## config.mk

```make
export PLATFORM = asap7
export DESIGN_NAME = channel_replay
export DESIGN_NICKNAME = d
export VERILOG_FILES = /design/src/rtl/channel_pkg.sv /design/src/rtl/channel_replay_fifo.sv /design/src/rtl/channel_replay.sv
export SDC_FILE = /design/constraint.sdc
export NUM_CORES = 1
export LEC_CHECK = 0
export ABC_AREA = 0
export BUFFER_PORTS_ARGS = -buffer_cell BUFx3_ASAP7_75t_R
export CORE_MARGIN = 2
export CORE_UTILIZATION = 65
export CORNER = TC
export CTS_CLUSTER_SIZE = 12
export DETAILED_ROUTE_END_ITERATION = 8
export PLACE_DENSITY = 0.95
export SYNTH_ARGS = -nofsm -noshare
export SYNTH_HDL_FRONTEND = slang
export SYNTH_HIERARCHICAL = 1
export SYNTH_MINIMUM_KEEP_SIZE = 0
export SYNTH_SLANG_ARGS = --single-unit
```

## constraint.sdc

```tcl
# times in ps, capacitances in fF
create_clock -name clk -period 955 [get_ports clk]
set_input_delay 95.5 -clock clk [delete_from_list [all_inputs] [get_ports clk]]
set_output_delay 95.5 -clock clk [all_outputs]
set_load 0.5 [all_outputs]
```

## src/rtl/channel_pkg.sv

```systemverilog
// Shared types and helpers for the channel replay engine.
package channel_pkg;

  localparam int unsigned SMPL_W         = 8;
  localparam int unsigned PAIRS_PER_WORD = 4;
  localparam int unsigned PAIR_IDX_W     = 2;
  localparam int unsigned DEC_W          = 4;

  typedef enum logic {
    IDLE  = 1'b0,
    SHIFT = 1'b1
  } replay_state_t;

  typedef struct packed {
    logic h;
    logic l;
  } ch_pair_t;

  // Pair idx of a packed sample word: odd bit -> CH_H, even bit -> CH_L.
  function automatic ch_pair_t pair_sel(input logic [SMPL_W-1:0] word,
                                        input logic [PAIR_IDX_W-1:0] idx);
    logic [1:0] bits;
    bits = word[{idx, 1'b0} +: 2];
    return ch_pair_t'(bits);
  endfunction

endpackage

```

## src/rtl/channel_replay_fifo.sv

```systemverilog
// Small synchronous FIFO with show-ahead read data; full words refuse pushes.
module channel_replay_fifo #(
  parameter int unsigned DEPTH = 4,
  parameter int unsigned WIDTH = 8
) (
  input  logic                         clk,
  input  logic                         rst,
  input  logic                         push,
  input  logic [WIDTH-1:0]             din,
  input  logic                         pop,
  output logic [WIDTH-1:0]             dout,
  output logic                         full,
  output logic                         empty,
  output logic [$clog2(DEPTH+1)-1:0]   count
);

  localparam int unsigned AW = (DEPTH > 1) ? $clog2(DEPTH) : 1;
  localparam int unsigned CW = $clog2(DEPTH + 1);

  logic [WIDTH-1:0] mem [DEPTH];
  logic [AW-1:0]    wr_ptr;
  logic [AW-1:0]    rd_ptr;
  logic             do_push;
  logic             do_pop;

  assign full    = (count == CW'(DEPTH));
  assign empty   = (count == '0);
  assign do_push = push && !full;
  assign do_pop  = pop && !empty;
  assign dout    = mem[rd_ptr];

  always_ff @(posedge clk) begin
    if (do_push) begin
      mem[wr_ptr] <= din;
    end
  end

  // Pointers wrap naturally because DEPTH is a power of two.
  always_ff @(posedge clk or posedge rst) begin
    if (rst) begin
      wr_ptr <= '0;
      rd_ptr <= '0;
      count  <= '0;
    end else begin
      if (do_push) wr_ptr <= wr_ptr + AW'(1);
      if (do_pop)  rd_ptr <= rd_ptr + AW'(1);
      count <= count + CW'(do_push) - CW'(do_pop);
    end
  end

endmodule

```

## src/rtl/channel_replay.sv

```systemverilog
// Replays buffered sample words onto CH_H/CH_L, one pair per 2^dec cycles.
// Define CHANNEL_REPLAY_HOLD_LAST_EN to hold the last pair instead of idle levels.
module channel_replay
  import channel_pkg::*;
#(
  parameter int unsigned DEPTH   = 4,
  parameter int unsigned DEC_MAX = 9,
  parameter logic        IDLE_H  = 1'b0,
  parameter logic        IDLE_L  = 1'b0
) (
  input  logic              clk,
  input  logic              rst,
  input  logic              en,
  input  logic [DEC_W-1:0]  decimator,
  input  logic [SMPL_W-1:0] smpl,
  input  logic              smpl_vld,
  output logic              smpl_rdy,
  output logic              CH_H,
  output logic              CH_L,
  output logic              busy,
  output logic              underrun
);

  localparam int unsigned HOLD_W = (DEC_MAX < 1) ? 1 : DEC_MAX;
  localparam int unsigned CNT_W  = $clog2(DEPTH + 1);

  replay_state_t         state;
  replay_state_t         state_nxt;
  logic [DEC_W-1:0]      dec_q;
  logic [DEC_W-1:0]      dec_nxt;
  logic [DEC_W-1:0]      dec_sat;
  logic [HOLD_W-1:0]     hold_cnt;
  logic [HOLD_W-1:0]     hold_nxt;
  logic [HOLD_W-1:0]     hold_max;
  logic [PAIR_IDX_W-1:0] pair_idx;
  logic [PAIR_IDX_W-1:0] idx_nxt;
  logic [SMPL_W-1:0]     word_q;
  logic [SMPL_W-1:0]     word_nxt;
  ch_pair_t              ch_nxt;
  ch_pair_t              idle_pair;
  logic                  underrun_nxt;

  logic [SMPL_W-1:0]     fifo_dout;
  logic                  fifo_full;
  logic                  fifo_empty;
  logic [CNT_W-1:0]      fifo_count;
  logic                  fifo_push;
  logic                  has_word;
  logic                  hold_done;
  logic                  last_pair;
  logic                  word_end;
  logic                  load;

  assign smpl_rdy  = (fifo_count != CNT_W'(DEPTH));
  assign fifo_push = smpl_vld && !fifo_full;
  assign has_word  = !fifo_empty;
  assign busy      = (state == SHIFT);
  assign idle_pair = ch_pair_t'({IDLE_H, IDLE_L});

  assign dec_sat   = ({28'd0, decimator} > DEC_MAX) ? DEC_W'(DEC_MAX) : decimator;
  assign hold_max  = HOLD_W'((32'd1 << dec_q) - 32'd1);
  assign hold_done = (hold_cnt == hold_max);
  assign last_pair = (pair_idx == PAIR_IDX_W'(PAIRS_PER_WORD - 1));
  assign word_end  = (state == SHIFT) && hold_done && last_pair;
  assign load      = en && has_word && ((state == IDLE) || word_end);

  channel_replay_fifo #(
    .DEPTH (DEPTH),
    .WIDTH (SMPL_W)
  ) u_fifo (
    .clk   (clk),
    .rst   (rst),
    .push  (fifo_push),
    .din   (smpl),
    .pop   (load),
    .dout  (fifo_dout),
    .full  (fifo_full),
    .empty (fifo_empty),
    .count (fifo_count)
  );

  always_ff @(posedge clk or posedge rst) begin
    if (rst) state <= IDLE;
    else     state <= state_nxt;
  end

  always_comb begin
    state_nxt = state;
    case (state)
      IDLE:    if (load) state_nxt = SHIFT;
      SHIFT:   if (word_end && !load) state_nxt = IDLE;
      default: state_nxt = IDLE;
    endcase
  end

  // Next values for the pair shifter and the registered outputs.
  always_comb begin
    ch_nxt       = ch_pair_t'({CH_H, CH_L});
    underrun_nxt = 1'b0;
    hold_nxt     = hold_cnt;
    idx_nxt      = pair_idx;
    dec_nxt      = dec_q;
    word_nxt     = word_q;
    if (load) begin
      word_nxt = fifo_dout;
      dec_nxt  = dec_sat;
      idx_nxt  = '0;
      hold_nxt = '0;
      ch_nxt   = pair_sel(fifo_dout, '0);
    end else if (state == SHIFT) begin
      if (hold_done) begin
        hold_nxt = '0;
        if (!last_pair) begin
          idx_nxt = pair_idx + PAIR_IDX_W'(1);
          ch_nxt  = pair_sel(word_q, pair_idx + PAIR_IDX_W'(1));
        end else begin
          idx_nxt      = '0;
          underrun_nxt = en;
`ifdef CHANNEL_REPLAY_HOLD_LAST_EN
          ch_nxt       = ch_pair_t'({CH_H, CH_L});
`else
          ch_nxt       = idle_pair;
`endif
        end
      end else begin
        hold_nxt = hold_cnt + HOLD_W'(1);
      end
    end
  end

  always_ff @(posedge clk or posedge rst) begin
    if (rst) begin
      CH_H     <= IDLE_H;
      CH_L     <= IDLE_L;
      underrun <= 1'b0;
      hold_cnt <= '0;
      pair_idx <= '0;
      dec_q    <= '0;
      word_q   <= '0;
    end else begin
      CH_H     <= ch_nxt.h;
      CH_L     <= ch_nxt.l;
      underrun <= underrun_nxt;
      hold_cnt <= hold_nxt;
      pair_idx <= idx_nxt;
      dec_q    <= dec_nxt;
      word_q   <= word_nxt;
    end
  end

endmodule

```

==> results.json, run 1 <==
{
  "yosys_warnings": 33,
  "finalPower_mw": 0.416,
  "ir_worst_vdd_mv": 1.84,
  "crit_path_max_fanout": 17,
  "cts_buffer_depth": 2,
  "use_m4": 0.0213,
  "numPortBuffers": 20,
  "drv_slew": 0,
  "vias": 3444,
  "nNetsFinal": 447,
  "synth.area.top_cells": "DFFASRHQNx1, DFFHQNx1, OA21x2",
  "grtUsagem3": 0.144,
  "start_util": 0.687,
  "gp_congestion": 0.545,
  "clock_skew_ps": 6.14,
  "ys_seq_area_frac": 0.403,
  "clk_pin_slew_ps": 34,
  "dp_hpwl_um": 647,
  "startpoint_type": "register",
  "cp.arrival_ps": 595,
  "synth.cell_area_um2": 53.2,
  "yosysTopAreaCellShare": 0.228,
  "cts-resized-gates": 0,
  "layout-drive-gt1-share": 0.308,
  "ys_seq_elements": 64,
  "drtIter0Drc": 121,
  "grt_max_degree": 35,
  "hold_violations": 0,
  "cts.sinks": 64,
  "postSynthCellCount": 391,
  "grt-busiest-layer": "M3",
  "rsz0062_at_grt": "false",
  "use_m2": 0.128,
  "power.density_mw_per_mm2": 7240,
  "ant_nets": 0,
  "grt_pass1_vias": 3210,
  "max_slew.worst_pin.slew_ps": 212,
  "coreArea_um2": 77.4,
  "grt.total_usage": 0.0651,
  "root_buffer": "BUFx2",
  "cts_setup_buffers": 0,
  "synth_ff_type": "DFFHQNx1",
  "setup-violations-final": 0,
  "io_pins": 21,
  "area_growth_pct": 8.00,
  "async_flop_share": 0.500,
  "antenna_cells": 0,
  "fin_tns_setup_ps": 0,
  "hold_class": "in -> async",
  "htreeDepth": 3,
  "endpoint_kind": "register",
  "cts_tree": "built",
  "wire_per_inst_um": 1.78,
  "cts-hold-fix-buffers": 0,
  "leakagePower_nw": 40.6,
  "grt_first_pass_wirelength_mm": 1.45,
  "holdWs_ps": 36.1,
  "die_w_um": 13.0,
  "yosys.area.top_type": "DFFASRHQNx1",
  "die_h_um": 13.0,
  "cap_violations": 0,
  "remaining_drc_errors": 0,
  "via_per_inst": 6.90,
  "relSlewSlack": 0.338,
  "timing.fmax_mhz": 1830,
  "wirelength_um": 889,
  "clk-insertion-delay-late_ps": 64,
  "firstDrtPassIters": 4,
  "timing.final.crit_share": 0.573,
  "worstSetupPathType": "reg -> reg",
  "period_minus_slack_ps": 548,
  "synth.distinct_cells": 39,
  "overflow": 0,
  "die_area_um2": 170,
  "outcome": "complete, no violations",
  "avgSynthCellArea_um2": 0.136,
  "cts_made_buffers": 9,
  "placementRows": 32,
  "critPathRequiredTime_ps": 1002
}
[layout make-up]
type	instances	area, µm²
timing repair buffer	21	1.84
sequential	64	21.5
clock buffer	13	1.53
clock inverter	3	0.219
tie	32	1.40
inverter	51	2.30
tap	64	1.87
multi-input combinational	251	26.9
fill	369	20.0
[where the power goes]
group / leakage (nW) / switching (mW) / total, mW / internal (mW)
Sequential: 12.9 / 0.0407 / 0.175 / 0.134
Clock: 2.14 / 0.0293 / 0.0585 / 0.0292
Combinational: 25.5 / 0.0804 / 0.183 / 0.102
Total: 40.6 / 0.150 / 0.416 / 0.266
[placed cells by master (no fill, tap or decap), types with 2 or more instances in the layout]
master / instances
XOR2x2: 3
BUFx3: 21
OA21x2: 36
INVx3: 5
AO21x1: 31
BUFx2: 9
OA31x2: 2
XNOR2x2: 6
AOI21x1: 6
DFFASRHQNx1: 32
NAND2x2: 2
INVx1: 48
BUFx4f: 2
NOR2x1: 16
DFFHQNx1: 32
AO221x2: 2
AND4x1: 2
TIEHIx1: 32
AO211x2: 11
OAI21x1: 7
NOR3x1: 2
OR4x1: 3
AND5x1: 2
OA211x2: 15
NAND2x1: 41
OR3x1: 12
AND3x1: 29
OR2x2: 4
AND2x2: 10
NAND3x1: 2
[metrics by stage]
stage | util | setup WS, ps | instances | area (µm²)
after CTS | 0.742 | 414 | 499 | 57.5
after detailed placement | 0.720 | 422 | 483 | 55.7
after floorplan | - | 530 | 421 | 54.5
after global routing | 0.742 | 396 | 499 | 57.5
final | 0.742 | 407 | 499 | 57.5
after global placement | 0.720 | 434 | 483 | 55.7
[cells in the mapped netlist (3+ instances only)]
| cell type | count |
|---|---|
| AND3x1 | 29 |
| AO211x2 | 11 |
| AO21x1 | 31 |
| AOI21x1 | 6 |
| OA211x2 | 15 |
| INVx1 | 48 |
| AND2x2 | 10 |
| DFFASRHQNx1 | 32 |
| OA21x2 | 36 |
| BUFx2 | 8 |
| OR4x1 | 3 |
| OAI21x1 | 7 |
| NAND2x1 | 41 |
| BUFx3 | 3 |
| XNOR2x2 | 6 |
| XOR2x2 | 3 |
| NOR2x1 | 16 |
| OR3x1 | 12 |
| BUFx6f | 9 |
| DFFHQNx1 | 32 |
| BUFx4f | 3 |
| OR2x2 | 4 |
[final timing paths]
path,cells after the start,to,start,slack [ps]
max reg2reg,12,u_fifo/count[2],dec_q[1],407
min,2,u_fifo/rd_ptr[0],rst,36
min reg2reg,2,u_fifo/mem[1][3],u_fifo/mem[1][3],64
max in group asynchronous,2,word_q[6],rst,836
max,12,u_fifo/count[2],dec_q[1],407
min in group clk,3,dec_q[1],decimator[1],48
[flip-flops by register name, indices dropped and copies added (netlist names)]
name,flops
CH_H,1
CH_L,1
busy,1
dec_q,4
hold_cnt,9
pair_idx,2
u_fifo/count,3
u_fifo/mem,32
u_fifo/rd_ptr,2
u_fifo/wr_ptr,2
underrun,1
word_q,6
[layer usage]
layer,vias up,wire length (µm)
M1,1359,-
M2,1868,300
M3,186,481
M4,31,76
M5,0,30
M6,0,0
M7,-,0
[kinds of logic (layout without fill, tap and decap cells)]
kind of cell	after synthesis	in the layout	share of synthesized area
AO/OA/AOI/OAI	115	115	0.256
XOR/XNOR	9	9	0.0271
adder cells (fa/ha/maj)	1	1	0.00384
buffers and inverters	74	88	0.0904
flip-flops	64	64	0.403
other	2	32	0.00164
AND/OR/NAND/NOR	126	126	0.218
[critical path, cell delays in order, from the launching register on]
cell and delay [ps]:
DFFASRHQNx1 103, AND3x1 42, AND4x1 40, AO21x1 20, AND4x2 69, AOI21x1 61, INVx3 28, INVx1 21
NOR2x1 21, NAND2x1 16, FAx1 29, XNOR2x2 42, XNOR2x2 29
Note: power is estimated with default switching activity, not from simulation.
==> run 2, diff against run 1 <==
--- a/config.mk
+++ b/config.mk
@@ -8,11 +8,11 @@
 export ABC_AREA = 0
 export BUFFER_PORTS_ARGS = -buffer_cell BUFx3_ASAP7_75t_R
 export CORE_MARGIN = 2
-export CORE_UTILIZATION = 65
+export CORE_UTILIZATION = 55
 export CORNER = TC
 export CTS_CLUSTER_SIZE = 12
 export DETAILED_ROUTE_END_ITERATION = 8
-export PLACE_DENSITY = 0.95
+export PLACE_DENSITY = 0.87
 export SYNTH_ARGS = -nofsm -noshare
 export SYNTH_HDL_FRONTEND = slang
 export SYNTH_HIERARCHICAL = 1
==> constraint.sdc (replaced) <==
# times in ps, capacitances in fF
create_clock -name clk -period 480 [get_ports clk]
set_input_delay 48 -clock clk [delete_from_list [all_inputs] [get_ports clk]]
set_output_delay 48 -clock clk [all_outputs]
set_load 0.5 [all_outputs]
==> run 2 against run 1 <==
Sequential power up 95%. Design area is 2.8% higher. Clock skew increased by 0.75 ps. Critical endpoint unchanged. Worst setup slack worse by 370 ps. Register-to-register slack worse by 370 ps. Combinational power is 100% higher. Hold slack got worse by 32 ps. Critical path type unchanged. Cell count increased by 4.4%. Die area grew 12%. Wire length is 5.1% lower.
==> results.json, run 2 (synthesis results as in run 1) <==
{
  "layout-drive-gt1-share": 0.333,
  "power.density_mw_per_mm2": 14100,
  "cap_violations": 0,
  "timing.fmax_mhz": 2240,
  "use_m2": 0.118,
  "htreeDepth": 3,
  "clock_skew_ps": 6.89,
  "critPathRequiredTime_ps": 526,
  "min-delay-start": "en",
  "cts_setup_buffers": 0,
  "root_buffer": "BUFx2",
  "vias": 3429,
  "grt.total_usage": 0.0530,
  "grt-busiest-layer": "M2",
  "wire_per_inst_um": 1.62,
  "cts_tree": "built",
  "coreArea_um2": 92.4,
  "numPortBuffers": 20,
  "firstDrtPassIters": 3,
  "remaining_drc_errors": 0,
  "area_growth_pct": 11.0,
  "final_cell_mix": "INVx1, NAND2x1, OA21x2",
  "start_util": 0.576,
  "cts_buffer_depth": 2,
  "via_per_inst": 6.58,
  "cts.sinks": 64,
  "worstSetupPathType": "reg -> reg",
  "grtUsagem3": 0.108,
  "grt_first_pass_wirelength_mm": 1.38,
  "ant_nets": 0,
  "endpoint_kind": "register",
  "max_slew.worst_pin.slew_ps": 216,
  "wirelength_um": 844,
  "antenna_cells": 0,
  "critPathSlowestCell": "DFFASRHQNx1",
  "timing.final.crit_share": 0.929,
  "hold_violations": 0,
  "die_w_um": 13.8,
  "gp_congestion": 0.553,
  "layout_commonest_cell": "INVx1",
  "reg_top3": "u_fifo/mem: 32 flops, hold_cnt: 9 flops, word_q: 6 flops",
  "path_cells": "AND3x1 -> AND4x1 -> AO21x1 -> AND4x2 -> AOI21x1 -> INVx3 -> INVx1 -> NOR2x1 -> NAND2x1 -> FAx1 -> XNOR2x2 -> XNOR2x2",
  "startpoint_type": "register",
  "largest_register_ffs": 32,
  "crit_top_cell": "XNOR2x2",
  "grt_pass1_vias": 3107,
  "worstSetupStartpoint": "dec_q[1]",
  "grt_max_degree": 35,
  "period_minus_slack_ps": 446,
  "hold_class": "in -> reg",
  "io_pins": 21,
  "drtIter0Drc": 99,
  "timing.rr.start": "dec_q[1]",
  "clk-insertion-delay-late_ps": 64,
  "cp.arrival_ps": 492,
  "cp_top_family": "simple AND/OR/NAND/NOR gates",
  "drv_slew": 0,
  "setup-violations-final": 0,
  "leakagePower_nw": 42.6,
  "nNetsFinal": 463,
  "use_m4": 0.0190,
  "clk_pin_slew_ps": 36,
  "die_h_um": 13.8,
  "holdWs_ps": 4.07,
  "top_register": "u_fifo/mem",
  "dp_hpwl_um": 611,
  "overflow": 0,
  "die_area_um2": 191,
  "crit_buf_inv": 2,
  "ir_worst_vdd_mv": 4.58,
  "cpPeakStageDelay_ps": 103,
  "placementRows": 35,
  "rsz0062_at_grt": "false",
  "relSlewSlack": 0.325,
  "fin_tns_setup_ps": 0,
  "outcome": "complete, no violations",
  "cts_made_buffers": 9,
  "crit_path_max_fanout": 11
}
[run 2: worst paths after layout]
path                                     to  slack (ps)  cells past startpoint
max reg2reg                 u_fifo/count[2]          34                     12
min in group asynchronous   u_fifo/count[2]           7                      3
min                                underrun           4                      2
max in group asynchronous         word_q[4]         388                      3
min reg2reg                u_fifo/mem[1][0]          64                      2
max                         u_fifo/count[2]          34                     12
[run 2: stage by stage]
step           setup WS, ps  instance area, µm²  power [mW]   util  instances
5_1_grt                21.0                59.1       0.866  0.639        521
6_report               34.1                59.1       0.835  0.639        521
3_3_place_gp           51.7                56.3       0.707  0.610        494
4_1_cts                36.2                58.6       0.837  0.635        515
3_5_place_dp           44.9                56.3       0.714  0.610        494
2_1_floorplan          54.9                54.5       0.694      -        421
[run 2: metal layers]
| metal | part of all wire | wire length [µm] |
|---|---|---|
| M7 | 0 | 0 |
| M6 | 0 | 0 |
| M5 | 0.018 | 15 |
| M4 | 0.085 | 72 |
| M3 | 0.51 | 430 |
| M2 | 0.39 | 325 |
[run 2: timing repair]
action | 4_1_cts | 5_1_grt
hold buffers | 5 | 6
resized for setup | 0 | 0
endpoints found under the hold margin | 11 | 12
[run 2: report_power, final]
part | internal, mW | switching, mW | total, mW
registers | 0.267 | 0.0746 | 0.342
clock network | 0.0646 | 0.0613 | 0.126
logic | 0.206 | 0.162 | 0.368
total | 0.538 | 0.298 | 0.835
[run 2: final cells by class]
class                      instances  area, µm²
sequential                        64       21.5
inverter                          51       2.30
clock buffer                      11       1.53
multi-input combinational        251       26.9
tap                               70       2.04
timing repair buffer              37       3.08
tie                               32       1.40
clock inverter                     5      0.394
fill                             438       33.3
[run 2: worst register-to-register path, stage delays in order, from the launching register on]
cell and delay (ps):
DFFASRHQNx1 103, AND3x1 44, AND4x1 39, AO21x1 19
AND4x2 38, AOI21x1 19, INVx3 16, INVx1 17
NOR2x1 20, NAND2x1 17, FAx1 29, XNOR2x2 42
XNOR2x2 28
==> run 3, diff against run 2 <==
--- a/config.mk
+++ b/config.mk
@@ -12,7 +12,8 @@
 export CORNER = TC
 export CTS_CLUSTER_SIZE = 12
 export DETAILED_ROUTE_END_ITERATION = 8
-export PLACE_DENSITY = 0.87
+export PLACE_DENSITY_LB_ADDON = 0.25
+export SKIP_LAST_GASP = 1
 export SYNTH_ARGS = -nofsm -noshare
 export SYNTH_HDL_FRONTEND = slang
 export SYNTH_HIERARCHICAL = 1
==> run 3 against run 2 <==
Cell count increased by 0.19%. Register-to-register slack got worse by 2 ps. Combinational power decreased by 2%. Global-route usage increased by 0.34 points. Sequential share of layout area increased by 0.27 points. Clock skew decreased by 0.46 ps. Critical path depth unchanged. Design area decreased by 0.74%. Die area unchanged. Critical path type unchanged. Largest cell class unchanged. Largest power group unchanged.
==> results.json, run 3 (synthesis results as in run 1) <==
{
  "hold_violations": 0,
  "path_cells": "NOR2x1 -> AND5x1 -> OR3x1 -> AND4x2 -> AOI21x1 -> INVx3 -> INVx1 -> NOR2x1 -> NAND2x1 -> FAx1 -> XNOR2x2 -> XNOR2x2",
  "finalPower_mw": 0.812,
  "timing.final.crit_share": 0.933,
  "antenna_cells": 0,
  "hold_class": "in -> async",
  "r2r_slack_ps": 32,
  "ant_nets": 0,
  "cts_buffer_depth": 2,
  "critPathRequiredTime_ps": 528,
  "cap_violations": 0,
  "start_util": 0.576,
  "wire_per_inst_um": 1.72,
  "clock_skew_ps": 6.43,
  "cp.arrival_ps": 496,
  "cts-resized-gates": 0,
  "critPathSlowestCell": "DFFASRHQNx1",
  "leakagePower_nw": 41.7,
  "via_per_inst": 6.71,
  "grt.total_usage": 0.0565,
  "cts-hold-fix-buffers": 2,
  "outcome": "complete, no violations",
  "place_ws_ps": 41.8,
  "final_util": 0.635,
  "wl_m3_um": 455,
  "drv_slew": 0,
  "vias": 3503,
  "wirelength_um": 897,
  "numPortBuffers": 20,
  "holdWs_ps": 5.43,
  "worstSetupPathType": "reg -> reg",
  "overflow": 0,
  "period_minus_slack_ps": 448,
  "remaining_drc_errors": 0,
  "placementRows": 35,
  "clk_pin_slew_ps": 36,
  "reg_top3": "u_fifo/mem: 32 flops, hold_cnt: 9 flops, word_q: 6 flops",
  "die_area_um2": 191,
  "rsz0062_at_grt": "false",
  "cts.sinks": 64,
  "relSlewSlack": 0.322,
  "power.density_mw_per_mm2": 13900,
  "cts_setup_buffers": 0,
  "cpPeakStageDelay_ps": 103,
  "wl_m2_um": 338,
  "grt_pass1_vias": 3149,
  "setup_slack_ps": 32.3,
  "layout-drive-gt1-share": 0.334,
  "die_h_um": 13.8,
  "ir_worst_vdd_mv": 3.83,
  "clk-insertion-delay-late_ps": 64,
  "endpoint_kind": "register",
  "timing.fmax_mhz": 2230,
  "coreArea_um2": 92.4,
  "grt_first_pass_wirelength_mm": 1.44,
  "area_growth_pct": 10.2,
  "htreeDepth": 3,
  "gp_congestion": 0.563,
  "io_pins": 21,
  "max_slew.worst_pin.slew_ps": 217,
  "layout_commonest_cell": "INVx1",
  "startpoint_type": "register",
  "drtIter0Drc": 98,
  "wl_m4_um": 78,
  "grt_max_degree": 27,
  "setup-violations-final": 0,
  "crit_path_max_fanout": 11,
  "fin_tns_setup_ps": 0,
  "firstDrtPassIters": 3,
  "root_buffer": "BUFx2",
  "nNetsFinal": 464,
  "cts_made_buffers": 9,
  "final_cell_mix": "INVx1, NAND2x1, OA21x2",
  "dp_hpwl_um": 636,
  "top_register": "u_fifo/mem",
  "cts_tree": "built",
  "die_w_um": 13.8,
  "largest_register_ffs": 32
}
==> run 3: cell count changes in the layout (fill, tap and decap cells not counted), sizes merged <==
| cell | delta |
|---|---|
| INV | -1 |
| BUF | +2 |
==> run 3: routing by layer <==
metal,GRT usage,share of wire,vias to the layer above
M7,0.00119,0,-
M6,0,0,0
M5,0.0188,0.027,0
M4,0.0151,0.087,25
M3,0.118,0.51,182
M2,0.121,0.38,1903
M1,-,-,1393
==> run 3: metrics by stage <==
stage / area [µm²] / instances
2_1_floorplan: 54.5 / 421
3_3_place_gp: 56.3 / 494
3_5_place_dp: 56.3 / 494
4_1_cts: 57.9 / 512
5_1_grt: 58.6 / 522
6_report: 58.6 / 522
==> run 3: worst paths after layout <==
kind,start,end,cells past startpoint
max in group asynchronous,rst,CH_H,3
hold reg to reg,u_fifo/mem[1][4],u_fifo/mem[1][4],2
setup / recovery,dec_q[1],u_fifo/count[2],12
min in group clk,decimator[1],dec_q[1],4
hold / removal,rst,u_fifo/count[2],3
setup reg to reg,dec_q[1],u_fifo/count[2],12
==> run 3: area by class of cell <==
class,instances,area (µm²)
clock inverter,4,0.321
fill,484,33.7
timing repair buffer,38,3.15
inverter,51,2.30
multi-input combinational,251,26.9
clock buffer,12,1.09
tap,70,2.04
sequential,64,21.5
tie,32,1.40
==> run 3: where the power goes <==
part	switching [mW]	total, mW	internal (mW)
clock	0.0596	0.0983	0.0388
sequential	0.0866	0.354	0.267
combinational	0.153	0.360	0.207
==> run 3: worst max-delay path: cells and delay by family, from the launching register on <==
kind                     cells  cell delay [ps]
flip-flops                   1              103
adder cells (fa/ha/maj)      1               29
XOR/XNOR                     2               72
AND/OR/NAND/NOR              6              175
buffers and inverters        2               32
AO/OA/AOI/OAI                1               18
